[src/rtl/mc_ctrl_pkg.sv]
// Shared encodings for the multicycle controller: opcodes, FSM states,
// datapath select values and the bundled strobe word.
package mc_ctrl_pkg;

    localparam logic [2:0] OP_R    = 3'd0;
    localparam logic [2:0] OP_LW   = 3'd1;
    localparam logic [2:0] OP_SW   = 3'd2;
    localparam logic [2:0] OP_BEQ  = 3'd3;
    localparam logic [2:0] OP_J    = 3'd4;
    localparam logic [2:0] OP_ADDI = 3'd5;
    localparam logic [2:0] OP_BNE  = 3'd6;
    localparam logic [2:0] OP_HALT = 3'd7;

    typedef enum logic [3:0] {
        ST_FETCH   = 4'd0,
        ST_DECODE  = 4'd1,
        ST_MEMADR  = 4'd2,
        ST_MEMRD   = 4'd3,
        ST_MEMWB   = 4'd4,
        ST_MEMWR   = 4'd5,
        ST_REXE    = 4'd6,
        ST_RWB     = 4'd7,
        ST_BEQ     = 4'd8,
        ST_JMP     = 4'd9,
        ST_IEXE    = 4'd10,
        ST_IWB     = 4'd11,
        ST_BNE     = 4'd12,
        ST_HALT    = 4'd13,
        ST_ILLEGAL = 4'd14
    } state_e;

    localparam logic [1:0] ALUOP_ADD   = 2'b00;
    localparam logic [1:0] ALUOP_SUB   = 2'b01;
    localparam logic [1:0] ALUOP_FUNCT = 2'b10;

    localparam logic [1:0] SRCB_REG    = 2'b00;
    localparam logic [1:0] SRCB_FOUR   = 2'b01;
    localparam logic [1:0] SRCB_IMM    = 2'b10;
    localparam logic [1:0] SRCB_BOFF   = 2'b11;

    localparam logic [1:0] PCSRC_ALU    = 2'b00;
    localparam logic [1:0] PCSRC_ALUOUT = 2'b01;
    localparam logic [1:0] PCSRC_JUMP   = 2'b10;

    typedef struct packed {
        logic       pc_write;
        logic       pc_write_cond;
        logic       i_or_d;
        logic       mem_read;
        logic       mem_write;
        logic       ir_write;
        logic       mem_to_reg;
        logic       reg_write;
        logic       reg_dst;
        logic       alu_src_a;
        logic       branch_ne;
        logic [1:0] alu_op;
        logic [1:0] alu_src_b;
        logic [1:0] pc_source;
    } ctrl_t;

endpackage

[src/rtl/mc_ctrl_outdec.sv]
// Moore decode of controller state to datapath strobes; only the FETCH
// PC/IR writes depend on mem_ready, and reset forces everything idle.
module mc_ctrl_outdec
    import mc_ctrl_pkg::*;
(
    input  state_e state_i,
    input  logic   mem_ready_i,
    input  logic   reset_i,
    output ctrl_t  ctrl_o
);

    always_comb begin
        ctrl_o           = '0;
        ctrl_o.alu_op    = ALUOP_ADD;
        ctrl_o.alu_src_b = SRCB_REG;
        ctrl_o.pc_source = PCSRC_ALU;
        if (!reset_i) begin
            case (state_i)
                ST_FETCH: begin
                    ctrl_o.mem_read  = 1'b1;
                    ctrl_o.alu_src_b = SRCB_FOUR;
                    ctrl_o.ir_write  = mem_ready_i;
                    ctrl_o.pc_write  = mem_ready_i;
                end
                ST_DECODE: ctrl_o.alu_src_b = SRCB_BOFF;
                ST_MEMADR: begin
                    ctrl_o.alu_src_a = 1'b1;
                    ctrl_o.alu_src_b = SRCB_IMM;
                end
                ST_MEMRD: begin
                    ctrl_o.mem_read = 1'b1;
                    ctrl_o.i_or_d   = 1'b1;
                end
                ST_MEMWB: begin
                    ctrl_o.reg_write  = 1'b1;
                    ctrl_o.mem_to_reg = 1'b1;
                end
                ST_MEMWR: begin
                    ctrl_o.mem_write = 1'b1;
                    ctrl_o.i_or_d    = 1'b1;
                end
                ST_REXE: begin
                    ctrl_o.alu_src_a = 1'b1;
                    ctrl_o.alu_op    = ALUOP_FUNCT;
                end
                ST_RWB: begin
                    ctrl_o.reg_write = 1'b1;
                    ctrl_o.reg_dst   = 1'b1;
                end
                ST_IEXE: begin
                    ctrl_o.alu_src_a = 1'b1;
                    ctrl_o.alu_src_b = SRCB_IMM;
                    ctrl_o.alu_op    = ALUOP_ADD;
                end
                ST_IWB: ctrl_o.reg_write = 1'b1;
                ST_BEQ, ST_BNE: begin
                    ctrl_o.alu_src_a     = 1'b1;
                    ctrl_o.alu_op        = ALUOP_SUB;
                    ctrl_o.pc_write_cond = 1'b1;
                    ctrl_o.pc_source     = PCSRC_ALUOUT;
                    ctrl_o.branch_ne     = (state_i == ST_BNE);
                end
                ST_JMP: begin
                    ctrl_o.pc_write  = 1'b1;
                    ctrl_o.pc_source = PCSRC_JUMP;
                end
                default: ;
            endcase
        end
    end

endmodule

[src/rtl/mc_control_fsm.sv]
// Multicycle processor controller: state sequencing, retired-instruction
// counter and sticky HALT/ILLEGAL flags; strobes come from mc_ctrl_outdec.
module mc_control_fsm
    import mc_ctrl_pkg::*;
#(
    parameter int unsigned OPCODE_W    = 4,
    parameter int unsigned CNT_W       = 16,
    parameter bit          MEM_WAIT_EN = 1'b1
) (
    input  logic                clock,
    input  logic                reset,
    input  logic [OPCODE_W-1:0] opcode,
    input  logic                mem_ready,
    output logic                PCWrite,
    output logic                PCWriteCond,
    output logic                IorD,
    output logic                MemRead,
    output logic                MemWrite,
    output logic                IRWrite,
    output logic                MemtoReg,
    output logic                RegWrite,
    output logic                RegDst,
    output logic                ALUSrcA,
    output logic                BranchNe,
    output logic [1:0]          ALUOp,
    output logic [1:0]          ALUSrcB,
    output logic [1:0]          PCSource,
    output logic                halted,
    output logic                illegal_op,
    output logic [3:0]          state_out,
    output logic [CNT_W-1:0]    retired
);

    state_e             state_q, state_d;
    logic [CNT_W-1:0]   retired_q, retired_d;
    logic               halted_q, halted_d;
    logic               illegal_q, illegal_d;
    logic               mem_rdy;
    logic               retire;
    ctrl_t              ctrl;

    assign mem_rdy = MEM_WAIT_EN ? mem_ready : 1'b1;

    function automatic logic op_is(input logic [OPCODE_W-1:0] op, input logic [2:0] code);
        return op == OPCODE_W'(code);
    endfunction

    always_comb begin
        state_d = state_q;
        retire  = 1'b0;
        case (state_q)
            ST_FETCH:  if (mem_rdy) state_d = ST_DECODE;
            ST_DECODE: begin
                if (op_is(opcode, OP_LW) || op_is(opcode, OP_SW)) state_d = ST_MEMADR;
                else if (op_is(opcode, OP_R))    state_d = ST_REXE;
                else if (op_is(opcode, OP_BEQ))  state_d = ST_BEQ;
                else if (op_is(opcode, OP_J))    state_d = ST_JMP;
                else if (op_is(opcode, OP_ADDI)) state_d = ST_IEXE;
                else if (op_is(opcode, OP_BNE))  state_d = ST_BNE;
                else if (op_is(opcode, OP_HALT)) begin
                    state_d = ST_HALT;
                    retire  = 1'b1;
                end
                else state_d = ST_ILLEGAL;
            end
            ST_MEMADR: state_d = op_is(opcode, OP_LW) ? ST_MEMRD : ST_MEMWR;
            ST_MEMRD:  if (mem_rdy) state_d = ST_MEMWB;
            ST_MEMWR: begin
                if (mem_rdy) begin
                    state_d = ST_FETCH;
                    retire  = 1'b1;
                end
            end
            ST_REXE:   state_d = ST_RWB;
            ST_IEXE:   state_d = ST_IWB;
            ST_MEMWB, ST_RWB, ST_IWB, ST_BEQ, ST_BNE, ST_JMP: begin
                state_d = ST_FETCH;
                retire  = 1'b1;
            end
            ST_HALT, ST_ILLEGAL: state_d = state_q;
            default:   state_d = ST_FETCH;
        endcase

        retired_d = retired_q;
        if (retire) retired_d = retired_q + CNT_W'(1);
        halted_d  = halted_q  | (state_d == ST_HALT);
        illegal_d = illegal_q | (state_d == ST_ILLEGAL);
    end

    always_ff @(posedge clock or posedge reset) begin
        if (reset) begin
            state_q   <= ST_FETCH;
            retired_q <= '0;
            halted_q  <= 1'b0;
            illegal_q <= 1'b0;
        end else begin
            state_q   <= state_d;
            retired_q <= retired_d;
            halted_q  <= halted_d;
            illegal_q <= illegal_d;
        end
    end

    mc_ctrl_outdec u_outdec (
        .state_i     (state_q),
        .mem_ready_i (mem_rdy),
        .reset_i     (reset),
        .ctrl_o      (ctrl)
    );

    assign PCWrite     = ctrl.pc_write;
    assign PCWriteCond = ctrl.pc_write_cond;
    assign IorD        = ctrl.i_or_d;
    assign MemRead     = ctrl.mem_read;
    assign MemWrite    = ctrl.mem_write;
    assign IRWrite     = ctrl.ir_write;
    assign MemtoReg    = ctrl.mem_to_reg;
    assign RegWrite    = ctrl.reg_write;
    assign RegDst      = ctrl.reg_dst;
    assign ALUSrcA     = ctrl.alu_src_a;
    assign BranchNe    = ctrl.branch_ne;
    assign ALUOp       = ctrl.alu_op;
    assign ALUSrcB     = ctrl.alu_src_b;
    assign PCSource    = ctrl.pc_source;
    assign halted      = halted_q & ~reset;
    assign illegal_op  = illegal_q & ~reset;
    assign state_out   = state_q;
    assign retired     = retired_q;

endmodule
[config.mk]
export PLATFORM = ihp-sg13g2
export DESIGN_NAME = mc_control_fsm
export DESIGN_NICKNAME = d
export VERILOG_FILES = /design/src/rtl/mc_ctrl_pkg.sv /design/src/rtl/mc_ctrl_outdec.sv /design/src/rtl/mc_control_fsm.sv
export SDC_FILE = /design/constraint.sdc
export NUM_CORES = 1
export LEC_CHECK = 0
export ABC_CLOCK_PERIOD_IN_PS = 1800
export BUFFER_PORTS_ARGS = -buffer_cell sg13g2_buf_2
export CORE_MARGIN = 22
export CORE_UTILIZATION = 54
export CTS_CLUSTER_DIAMETER = 80
export DETAILED_ROUTE_END_ITERATION = 16
export PLACE_DENSITY = 0.8
export SYNTH_ARGS = -nofsm -noshare
export SYNTH_HDL_FRONTEND = slang
export SYNTH_SLANG_ARGS = --single-unit
[constraint.sdc]
create_clock -name clock -period 1.8 [get_ports clock]
set_input_delay 0.09 -clock clock [delete_from_list [all_inputs] [get_ports clock]]
set_output_delay 0.09 -clock clock [all_outputs]
set_load 0.005 [all_outputs]
==> results of run 1 <==
## per-layer routing
metal   GRT usage, %  share of wire [%]  vias up
Metal3          8.23                 39       22
Metal5             0                  0        -
Metal2          16.9                 59      581
Metal4         0.119                1.5        0
Metal1             -                  -      663
## logic make-up after synthesis
kind of cell / Yosys count / share of synthesized area [%]
flip-flops: 22 / 44.7
AO/OA/AOI/OAI: 20 / 8.58
XOR/XNOR: 18 / 10.8
multiplexers: 1 / 0.753
AND/OR/NAND/NOR: 84 / 31.8
buffers and inverters: 11 / 3.31
## area by class of cell
| type | instances | area, sq um |
|---|---|---|
| sequential | 22 | 1080 |
| inverter | 4 | 21.8 |
| clock buffer | 5 | 45.4 |
| clock inverter | 2 | 10.9 |
| multi-input combinational | 123 | 1250 |
| timing repair buffer | 58 | 503 |
| fill | 209 | 1380 |
## worst min path at each step
stage / endpoint / slack (ps)
global placement: halted_q / 270
global route: state_out[2] / 190
floorplan: IRWrite / 250
CTS: state_out[1] / 200
detailed placement: illegal_q / 270
finish: state_out[2] / 210
## Yosys cell counts, drive strengths merged, types with 3 or more instances
cell type	number
dfrbpq	22
nand2	21
xnor2	13
nor2	12
nor2b	9
a21oi	8
and2	7
buf	7
nor3	7
nand4	6
o21ai	6
xor2	5
and3	4
inv	4
nand2b	4
nand3	4
a21o	3
and4	3
or2	3
## flip-flops by register name, indices dropped and copies added, names as in the netlist
signal and flops:
retired 16, state_out 4, halted_q 1, illegal_q 1
## critical path, delay by kind of cell, from the launching register on
kind,cells,cell delay (ps)
and+or+nand+nor,4,620
buffers and inverters,2,300
DFF,1,190
AOI/OAI and AO/OA,1,130
xor gates and xnor gates,1,110
## power breakdown
group          total [mW]  switching (mW)  internal, mW
sequential          0.633               0         0.633
clock               0.159           0.100        0.0588
combinational      0.0256          0.0163       0.00932
total               0.817           0.116         0.701
==> results.py, run 1 <==
metrics = {
    "status": {
        "status": "finished clean",
    },
    "clock_tree": {
        "clk_pin_slew_worst_paths_ps": 60,
        "postCtsSetupBuffers": 0,
        "cts_hold_buf": 0,
        "clock-sinks": 22,
        "postCtsResizedCells": 0,
        "cts_buffers": 5,
        "clock_latency_ps": 190,
        "htreeDepth": 2,
        "root_buffer": "buf_2",
        "cts_tree": "done",
        "ctsLongestPathBuffers": 2,
    },
    "power_and_ir_drop": {
        "design_power_total_uw": 817,
        "p_leak_nw": 103,
        "vdd_drop_max_mv": 2.30,
        "p_per_area_mw_per_mm2": 281,
    },
    "detailed_routing": {
        "dr.pass1.iters": 4,
        "vias": 1266,
        "routed_via_density": 5.92,
        "wl_metal2_mm": 3.05,
        "wl_per_cell_um": 23.9,
        "dr_wl_metal4_um": 78,
        "ant_nets": 0,
        "wl_mm": 5.13,
        "drt_iter0_markers": 41,
        "drc": 0,
        "metal3_length_mm": 2.00,
    },
    "floorplan": {
        "die_w_um": 111,
        "tap_cells": 0,
        "fp.dieArea_sq_mm": 0.0123,
        "core_area_sq_mm": 0.00429,
        "ioPinCount": 46,
        "row_count": 17,
        "chipHeight_um": 111,
        "floorplan.initialDensity_pct": 56.2,
    },
    "worst_setup_path": {
        "crit_path_start_kind": "flop",
        "regToRegStartpoint": "state_out[0]",
        "regToRegSetupSlack_ps": 330,
        "cp-startpoint": "state_out[0]",
        "slowest_delay_ps": 200,
        "cpMaxStageDelayCell": "and4_1",
        "timing.rr.end": "retired[6]",
        "crit_path_end_kind": "flop",
        "critical_path_arrival_ps": 1560,
        "cpMostUsedCell": "buf_1",
        "critical_path_required_ps": 1890,
        "critPathMaxFanout": 8,
        "cp_cell_sequence": "buf_1 -> nor2b_2 -> and4_1 -> a22oi_1 -> nand2_2 -> buf_1 -> nand4_1 -> xnor2_1",
        "setup.worst_path.end": "retired[6]",
        "worstRegToRegCells": 8,
        "path_class": "reg -> reg",
    },
    "layout": {
        "finalNetCount": 221,
        "area_growth_pct": 20.8,
        "drive_above_1_share_pct": 25.2,
        "fin_util_pct": 67.9,
        "antenna_cells": 0,
        "finish.instance_area_sq_mm": 0.00291,
        "layout_commonest_cell": "buf_2",
        "fin_cells": 214,
        "final_cell_mix": "buf_2, dfrbpq_1, nand2_1",
    },
    "placement": {
        "placed_cell_area_sq_mm": 0.00285,
        "dp_slack_ps": 336,
        "dpl.hpwl_mm": 4.25,
        "dp_cells": 207,
        "routabilityCongestion": 0.551,
        "numPortBuffers": 45,
    },
    "yosys": {
        "syn_nets": 163,
        "synthTopCellsByArea": "dfrbpq_1, xnor2_1, nand2_1, nor2_1, nor2b_1",
        "yosysTopAreaCell": "dfrbpq_1",
        "synth_top_area_share_pct": 44.7,
        "synthFlopType": "dfrbpq_1",
        "synthCells": 156,
        "ys_seq_area_share_pct": 44.7,
        "synth.cell_area_sq_mm": 0.00241,
        "synth-seq-cells": 22,
        "yosysWarnings": 1,
        "avgSynthCellArea_sq_um": 15.4,
        "yosysUniqueCellTypes": 29,
    },
    "timing": {
        "rsz0062_at_grt": "no",
        "finalSetupTns_ps": 0,
        "skew_ps": 4.62,
        "whs_ps": 208,
        "fin_ws_ps": 328,
        "fmax_mhz": 679,
        "tightest_slew_ps": 223,
        "fin_crit_sh_pct": 81.8,
        "finalHoldViolCount": 0,
        "slew_viol_final": 0,
        "relSlewSlack_pct": 91.1,
        "finalSetupViolCount": 0,
        "drv_fanout": 0,
        "min_period_ps": 1470,
    },
    "flow_run": {
        "maxCapViolations": 0,
    },
    "global_route": {
        "grt.overflow.total": 0,
        "antenna_found_initial": 0,
        "first_global_vias": 1313,
        "grtUsageTotal_pct": 6.03,
        "grt_max_degree": 9,
        "grt_pass1_wl_mm": 8.31,
    },
    "min_path": {
        "hold_path_class": "in -> async",
    },
}
Note: power is estimated with default switching activity, not from simulation.
==> inputs of run 2 (changes only) <==
Settings changed: ABC_CLOCK_PERIOD_IN_PS 1800 to 1200, CORE_UTILIZATION 54 to 47, PLACE_DENSITY 0.8 to 0.73.
Clock period 1.8 ns to 1.2 ns, I/O delays scaled along.
==> run 2 against run 1 <==
Against the previous run: first-iteration DRC count increased by 68%; critical path type unchanged; hold slack worse by 37 ps; sequential share of layout area decreased by 2.1 points.
==> results.py, run 2 (synthesis gave the netlist of run 1 again) <==
metrics = {
    "worst_setup_path": {
        "crit_path_end_kind": "flop",
        "critical_path_arrival_ps": 1210,
        "regToRegSetupSlack_ps": 60,
        "cp_cell_sequence": "xor2_1 -> a22oi_1 -> nand2b_1 -> nand2_2 -> buf_8 -> nand4_1 -> xnor2_1",
        "critical_path_required_ps": 1270,
        "timing.rr.end": "retired[6]",
        "slowest_delay_ps": 230,
        "cpMaxStageDelayCell": "dfrbpq_2",
        "regToRegStartpoint": "state_out[3]",
        "path_class": "reg -> reg",
        "worstRegToRegCells": 7,
        "critPathMaxFanout": 7,
        "crit_path_start_kind": "flop",
    },
    "detailed_routing": {
        "dr_wl_metal4_um": 195,
        "drt_iter0_markers": 69,
        "vias": 1298,
        "metal3_length_mm": 2.26,
        "routed_via_density": 5.74,
        "wl_per_cell_um": 23.8,
        "ant_nets": 0,
        "wl_metal2_mm": 2.93,
        "wl_mm": 5.39,
        "drc": 0,
        "top_layer": "Metal4",
        "dr.pass1.iters": 4,
    },
    "power_and_ir_drop": {
        "pwr-share-seq_pct": 73.1,
        "switchingPower_uw": 179,
        "clockPowerShare_pct": 23.8,
        "p_int_mw": 1.13,
        "p_per_area_mw_per_mm2": 421,
        "p_leak_nw": 129,
        "power.share.switching_pct": 13.7,
        "power_frac_comb_pct": 3.1,
        "vdd_drop_max_mv": 3.46,
    },
    "layout": {
        "finalNetCount": 233,
        "final_cell_mix": "buf_2, nand2_1, dfrbpq_1",
        "fin_cells": 226,
        "area_growth_pct": 28.8,
        "drive_above_1_share_pct": 32.3,
        "antenna_cells": 0,
        "regArea_sq_mm": 0.00109,
        "largest_reg_flops": 16,
        "fillers": 253,
        "layout_commonest_cell": "buf_2",
        "multi_input_area_sq_mm": 0.00128,
    },
    "placement": {
        "dpl.hpwl_mm": 4.34,
        "numPortBuffers": 45,
        "routabilityCongestion": 0.555,
        "dp_slack_ps": 17.4,
        "dp_cells": 214,
    },
    "timing": {
        "rsz0062_at_grt": "yes",
        "fin_crit_sh_pct": 94.7,
        "fmax_mhz": 880,
        "relSlewSlack_pct": 90.8,
        "slew_viol_final": 0,
        "finalSetupTns_ps": 0,
        "finalHoldViolCount": 0,
        "skew_ps": 1.24,
        "tightest_slew_ps": 230,
        "drv_fanout": 0,
        "fin_ws_ps": 64.0,
        "finalSetupViolCount": 0,
        "min_period_ps": 1140,
    },
    "clock_tree": {
        "cts_tree": "done",
        "clock-sinks": 22,
        "cts_buffers": 5,
        "root_buffer": "buf_4",
        "htreeDepth": 2,
        "cts_hold_buf": 0,
        "clock_latency_ps": 190,
        "ctsLongestPathBuffers": 2,
        "clk_pin_slew_worst_paths_ps": 40,
    },
    "status": {
        "status": "finished clean",
    },
    "global_route": {
        "grt.overflow.total": 0,
        "grtUsageTotal_pct": 5.60,
        "antenna_found_initial": 0,
        "grt_max_degree": 9,
        "grt_pass1_wl_mm": 8.53,
        "first_global_vias": 1300,
    },
    "flow_run": {
        "maxCapViolations": 0,
    },
    "floorplan": {
        "core_area_sq_mm": 0.00487,
        "row_count": 18,
        "floorplan.initialDensity_pct": 49.5,
        "die_w_um": 116,
        "tap_cells": 0,
        "fp.dieArea_sq_mm": 0.0134,
        "ioPinCount": 46,
        "chipHeight_um": 116,
    },
    "min_path": {
        "hold_path_class": "in -> async",
    },
}
==> run 2: cell count changes in the layout (fill, tap and decap cells not counted), moves of 2 or more <==
cell	change
buf_4	+5
dfrbpq_1	-4
dfrbpq_2	+4
buf_2	+3
buf_1	+2
buf_8	+2
nand2_1	-2
nand2_2	+2
nor3_1	-2
nor3_2	+2
==> run 2: power groups by stage <==
stage | clock network, mW | logic (mW) | registers, mW
final | 0.311 | 0.0401 | 0.956
after global placement | 0 | 0.0378 | 0.966
after CTS | 0.322 | 0.0394 | 0.954
after floorplan | 0 | 0.0202 | 0.966
after detailed placement | 0 | 0.0389 | 0.966
after global routing | 0.349 | 0.0440 | 0.954
==> run 2: how the worst max path moves through the flow <==
stage,startpoint,endpoint,slack [ps],cells past startpoint
finish,state_out[3],retired[6],60,7
global route,state_out[3],retired[6],-50,7
CTS,retired[3],retired[15],7,6
detailed placement,retired[3],retired[15],20,6
global placement,retired[3],retired[15],40,6
floorplan,state_out[0],retired[11],80,6
==> run 2: through the flow <==
stage               util, %  area [sq um]  power, mW  hold WS [ps]
floorplan                 -          2410      0.986           191
global placement       60.1          2920       1.00           272
detailed placement     60.1          2920       1.01           275
CTS                    62.0          3020       1.32           165
global route           63.8          3100       1.35           172
finish                 63.8          3100       1.31           171
==> run 2: metal layers <==
layer	GRT usage (%)	vias to the layer above
Metal2	15.1	581
Metal3	8.23	27
Metal5	0	-
Metal1	-	690
Metal4	0	0
==> run 2: area by class of cell <==
type                            count  area share, %
Clock inverter                      2          0.351
Multi-Input combinational cell    123           41.1
Sequential cell                    22           35.0
Clock buffer                        5           2.34
Inverter                            4          0.701
Timing Repair Buffer               70           20.5
==> run 2: critical path: cells and delay by family, from the launching register on <==
| family | cells | cell delay (ps) |
|---|---|---|
| AOI/OAI and AO/OA | 1 | 90 |
| xor gates and xnor gates | 2 | 260 |
| and+or+nand+nor | 3 | 350 |
| DFF | 1 | 230 |
| buffers and inverters | 1 | 90 |
==> run 2: timing repair <==
| action | in CTS | in global routing |
|---|---|---|
| endpoints found under the setup margin | 2 | 19 |
| pin swaps | 0 | 10 |
| setup buffers | 0 | 5 |
| resized for setup | 3 | 16 |
==> inputs of run 3 (changes only) <==
Settings changed: PLACE_DENSITY 0.73 to 0.84, SYNTH_HIERARCHICAL set to 1.
==> run 3 against run 2 <==
Against the previous run: global-route usage shrank 0.51 points; design area grew 1.2%; power grew 130%; sequential share of layout area shrank 0.42 points; die area grew 1.6%; wire length shrank 4.0%; first-iteration DRC count shrank 2.9%; clock skew grew 3.3 ps; area after synthesis grew 2.6%; critical path type unchanged.
==> results.py, run 3 <==
metrics = {
    "detailed_routing": {
        "vias": 1285,
        "wl_mm": 5.17,
        "drt_iter0_markers": 67,
        "ant_nets": 0,
        "wl_per_cell_um": 22.6,
        "drc": 0,
        "routed_via_density": 5.61,
        "dr.pass1.iters": 4,
    },
    "timing": {
        "rsz0062_at_grt": "yes",
        "finalHoldViolCount": 0,
        "finalSetupViolCount": 0,
        "fmax_mhz": 857,
        "tightest_slew_ps": 213,
        "whs_ps": 177,
        "slew_viol_final": 0,
        "relSlewSlack_pct": 91.5,
        "skew_ps": 4.56,
        "fin_crit_sh_pct": 97.2,
        "min_period_ps": 1170,
        "drv_fanout": 0,
    },
    "layout": {
        "regArea_sq_mm": 0.00109,
        "largest_reg_flops": 16,
        "fillers": 287,
        "area_growth_pct": 27.1,
        "layout_commonest_cell": "buf_2",
        "multi_input_area_sq_mm": 0.00124,
        "antenna_cells": 0,
        "final_cell_mix": "buf_2, buf_1, dfrbpq_1",
        "drive_above_1_share_pct": 31.9,
        "finalNetCount": 235,
    },
    "global_route": {
        "grt.overflow.total": 0,
        "antenna_found_initial": 0,
        "grt_pass1_wl_mm": 7.91,
        "grtUsageTotal_pct": 5.09,
        "first_global_vias": 1283,
        "grt_max_degree": 9,
    },
    "worst_setup_path": {
        "critPathBufInv": 1,
        "critical_path_arrival_ps": 1240,
        "slowest_delay_ps": 200,
        "crit_path_start_kind": "flop",
        "critical_path_required_ps": 1270,
        "cpMaxStageDelayCell": "dfrbpq_2",
        "cp_cell_sequence": "nor2b_2 -> and4_1 -> a22oi_1 -> nor2_2 -> buf_1 -> nand4_1 -> xnor2_1",
        "path_class": "reg -> reg",
        "path_delay_family": "simple AND/OR/NAND/NOR gates",
        "critPathMaxFanout": 7,
        "crit_path_end_kind": "flop",
    },
    "floorplan": {
        "chipHeight_um": 117,
        "core_area_sq_mm": 0.00517,
        "floorplan.initialDensity_pct": 47.8,
        "die_w_um": 117,
        "fp.dieArea_sq_mm": 0.0136,
        "row_count": 19,
        "ioPinCount": 46,
        "tap_cells": 0,
    },
    "power_and_ir_drop": {
        "design_power_total_mw": 2.96,
        "pwr-share-seq_pct": 46.5,
        "power_frac_comb_pct": 42.5,
        "vdd_drop_max_mv": 11.7,
        "p_leak_nw": 145,
        "clockPowerShare_pct": 10.9,
        "p_int_mw": 2.08,
        "p_per_area_mw_per_mm2": 941,
        "power.share.switching_pct": 29.6,
        "switchingPower_uw": 876,
    },
    "yosys": {
        "syn_nets": 158,
        "synthCells": 151,
        "synth-seq-cells": 22,
        "ys_seq_area_share_pct": 43.6,
        "synth.cell_area_sq_mm": 0.00247,
        "yosysTopAreaCell": "dfrbpq_1",
        "yosysUniqueCellTypes": 31,
        "synthTopCellsByCount": "dfrbpq_1, xnor2_1, nand2_1",
        "yosysMostFrequentCell": "dfrbpq_1",
        "synthTopCellsByArea": "dfrbpq_1, xnor2_1, buf_16, nor2b_1, nand2_1",
        "synth_top_area_share_pct": 43.6,
        "synthFlopType": "dfrbpq_1",
        "yosysWarnings": 4,
        "avgSynthCellArea_sq_um": 16.4,
    },
    "clock_tree": {
        "cts_hold_buf": 0,
        "root_buffer": "buf_4",
        "htreeDepth": 2,
        "ctsLongestPathBuffers": 2,
        "cts_buffers": 5,
        "clock_latency_ps": 190,
        "clk_pin_slew_worst_paths_ps": 40,
        "clock-sinks": 22,
        "cts_tree": "done",
    },
    "min_path": {
        "hold_path_class": "in -> reg",
    },
    "status": {
        "status": "finished clean",
    },
    "placement": {
        "dpl.hpwl_mm": 4.01,
        "routabilityCongestion": 0.575,
        "numPortBuffers": 45,
    },
    "flow_run": {
        "maxCapViolations": 0,
    },
}
run 3: final timing paths:
| check | startpoint | endpoint | cells past startpoint | slack, ps |
|---|---|---|---|---|
| setup / recovery | state_out[0] | retired[7] | 7 | 30 |
| hold / removal | mem_ready | state_out[1] | 4 | 180 |
| setup reg to reg | state_out[0] | retired[7] | 7 | 30 |
| hold reg to reg | retired[15] | retired[15] | 1 | 280 |
| max in group asynchronous | reset | illegal_q | 3 | 760 |
| min in group asynchronous | reset | retired[14] | 3 | 400 |
run 3: metrics by stage:
step	setup WS (ps)	std cells	cell area [sq um]	setup TNS (ps)	util (%)
floorplan	4.96	151	2480	0	-
global placement	53.6	210	2880	0	55.8
detailed placement	-11.0	210	2880	-11.0	55.8
CTS	5.99	222	3030	0	58.6
global route	-40.7	229	3140	-184	60.8
finish	33.2	229	3140	0	60.8
run 3: cells by family after synthesis:
| kind of cell | count (synthesis) | share of synthesized area, % |
|---|---|---|
| buffers and inverters | 13 | 7.48 |
| muxes | 1 | 0.807 |
| DFF | 22 | 43.6 |
| and+or+nand+nor | 74 | 27.5 |
| AOI/OAI and AO/OA | 21 | 8.87 |
| xor gates and xnor gates | 20 | 11.7 |
run 3: final cells by class:
class	instances	share of cell area [%]
Inverter	6	1.04
Clock buffer	6	2.54
Sequential cell	22	34.5
Multi-Input combinational cell	116	39.3
Clock inverter	2	0.346
Timing Repair Buffer	77	22.2
run 3: what timing repair did:
item / CTS / global route
gates cloned: 0 / 0
gates resized for setup: 7 / 12
setup buffers: 4 / 7
endpoints found under the setup margin: 13 / 23
pin swaps: 1 / 3
run 3: worst min-delay path: cells and delay by family:
family	cells	cell delay (ps)
buffers and inverters	1	90
AND/OR/NAND/NOR	3	180
run 3: power groups by stage:
stage	clock network [mW]	registers [mW]	logic (mW)
6_report	0.323	1.38	1.26
5_1_grt	0.355	1.40	1.38
4_1_cts	0.333	1.37	1.15
3_5_place_dp	0	1.39	1.10
3_3_place_gp	0	1.38	1.08
2_1_floorplan	0	1.43	0.729
run 3: metal layers:
layer / wire, um / part of all wire [%] / GRT usage (%)
Metal2: 2900 / 56 / 13.8
Metal5: 0 / 0 / 0
Metal3: 2130 / 41 / 7.42
Metal4: 130 / 2.5 / 0
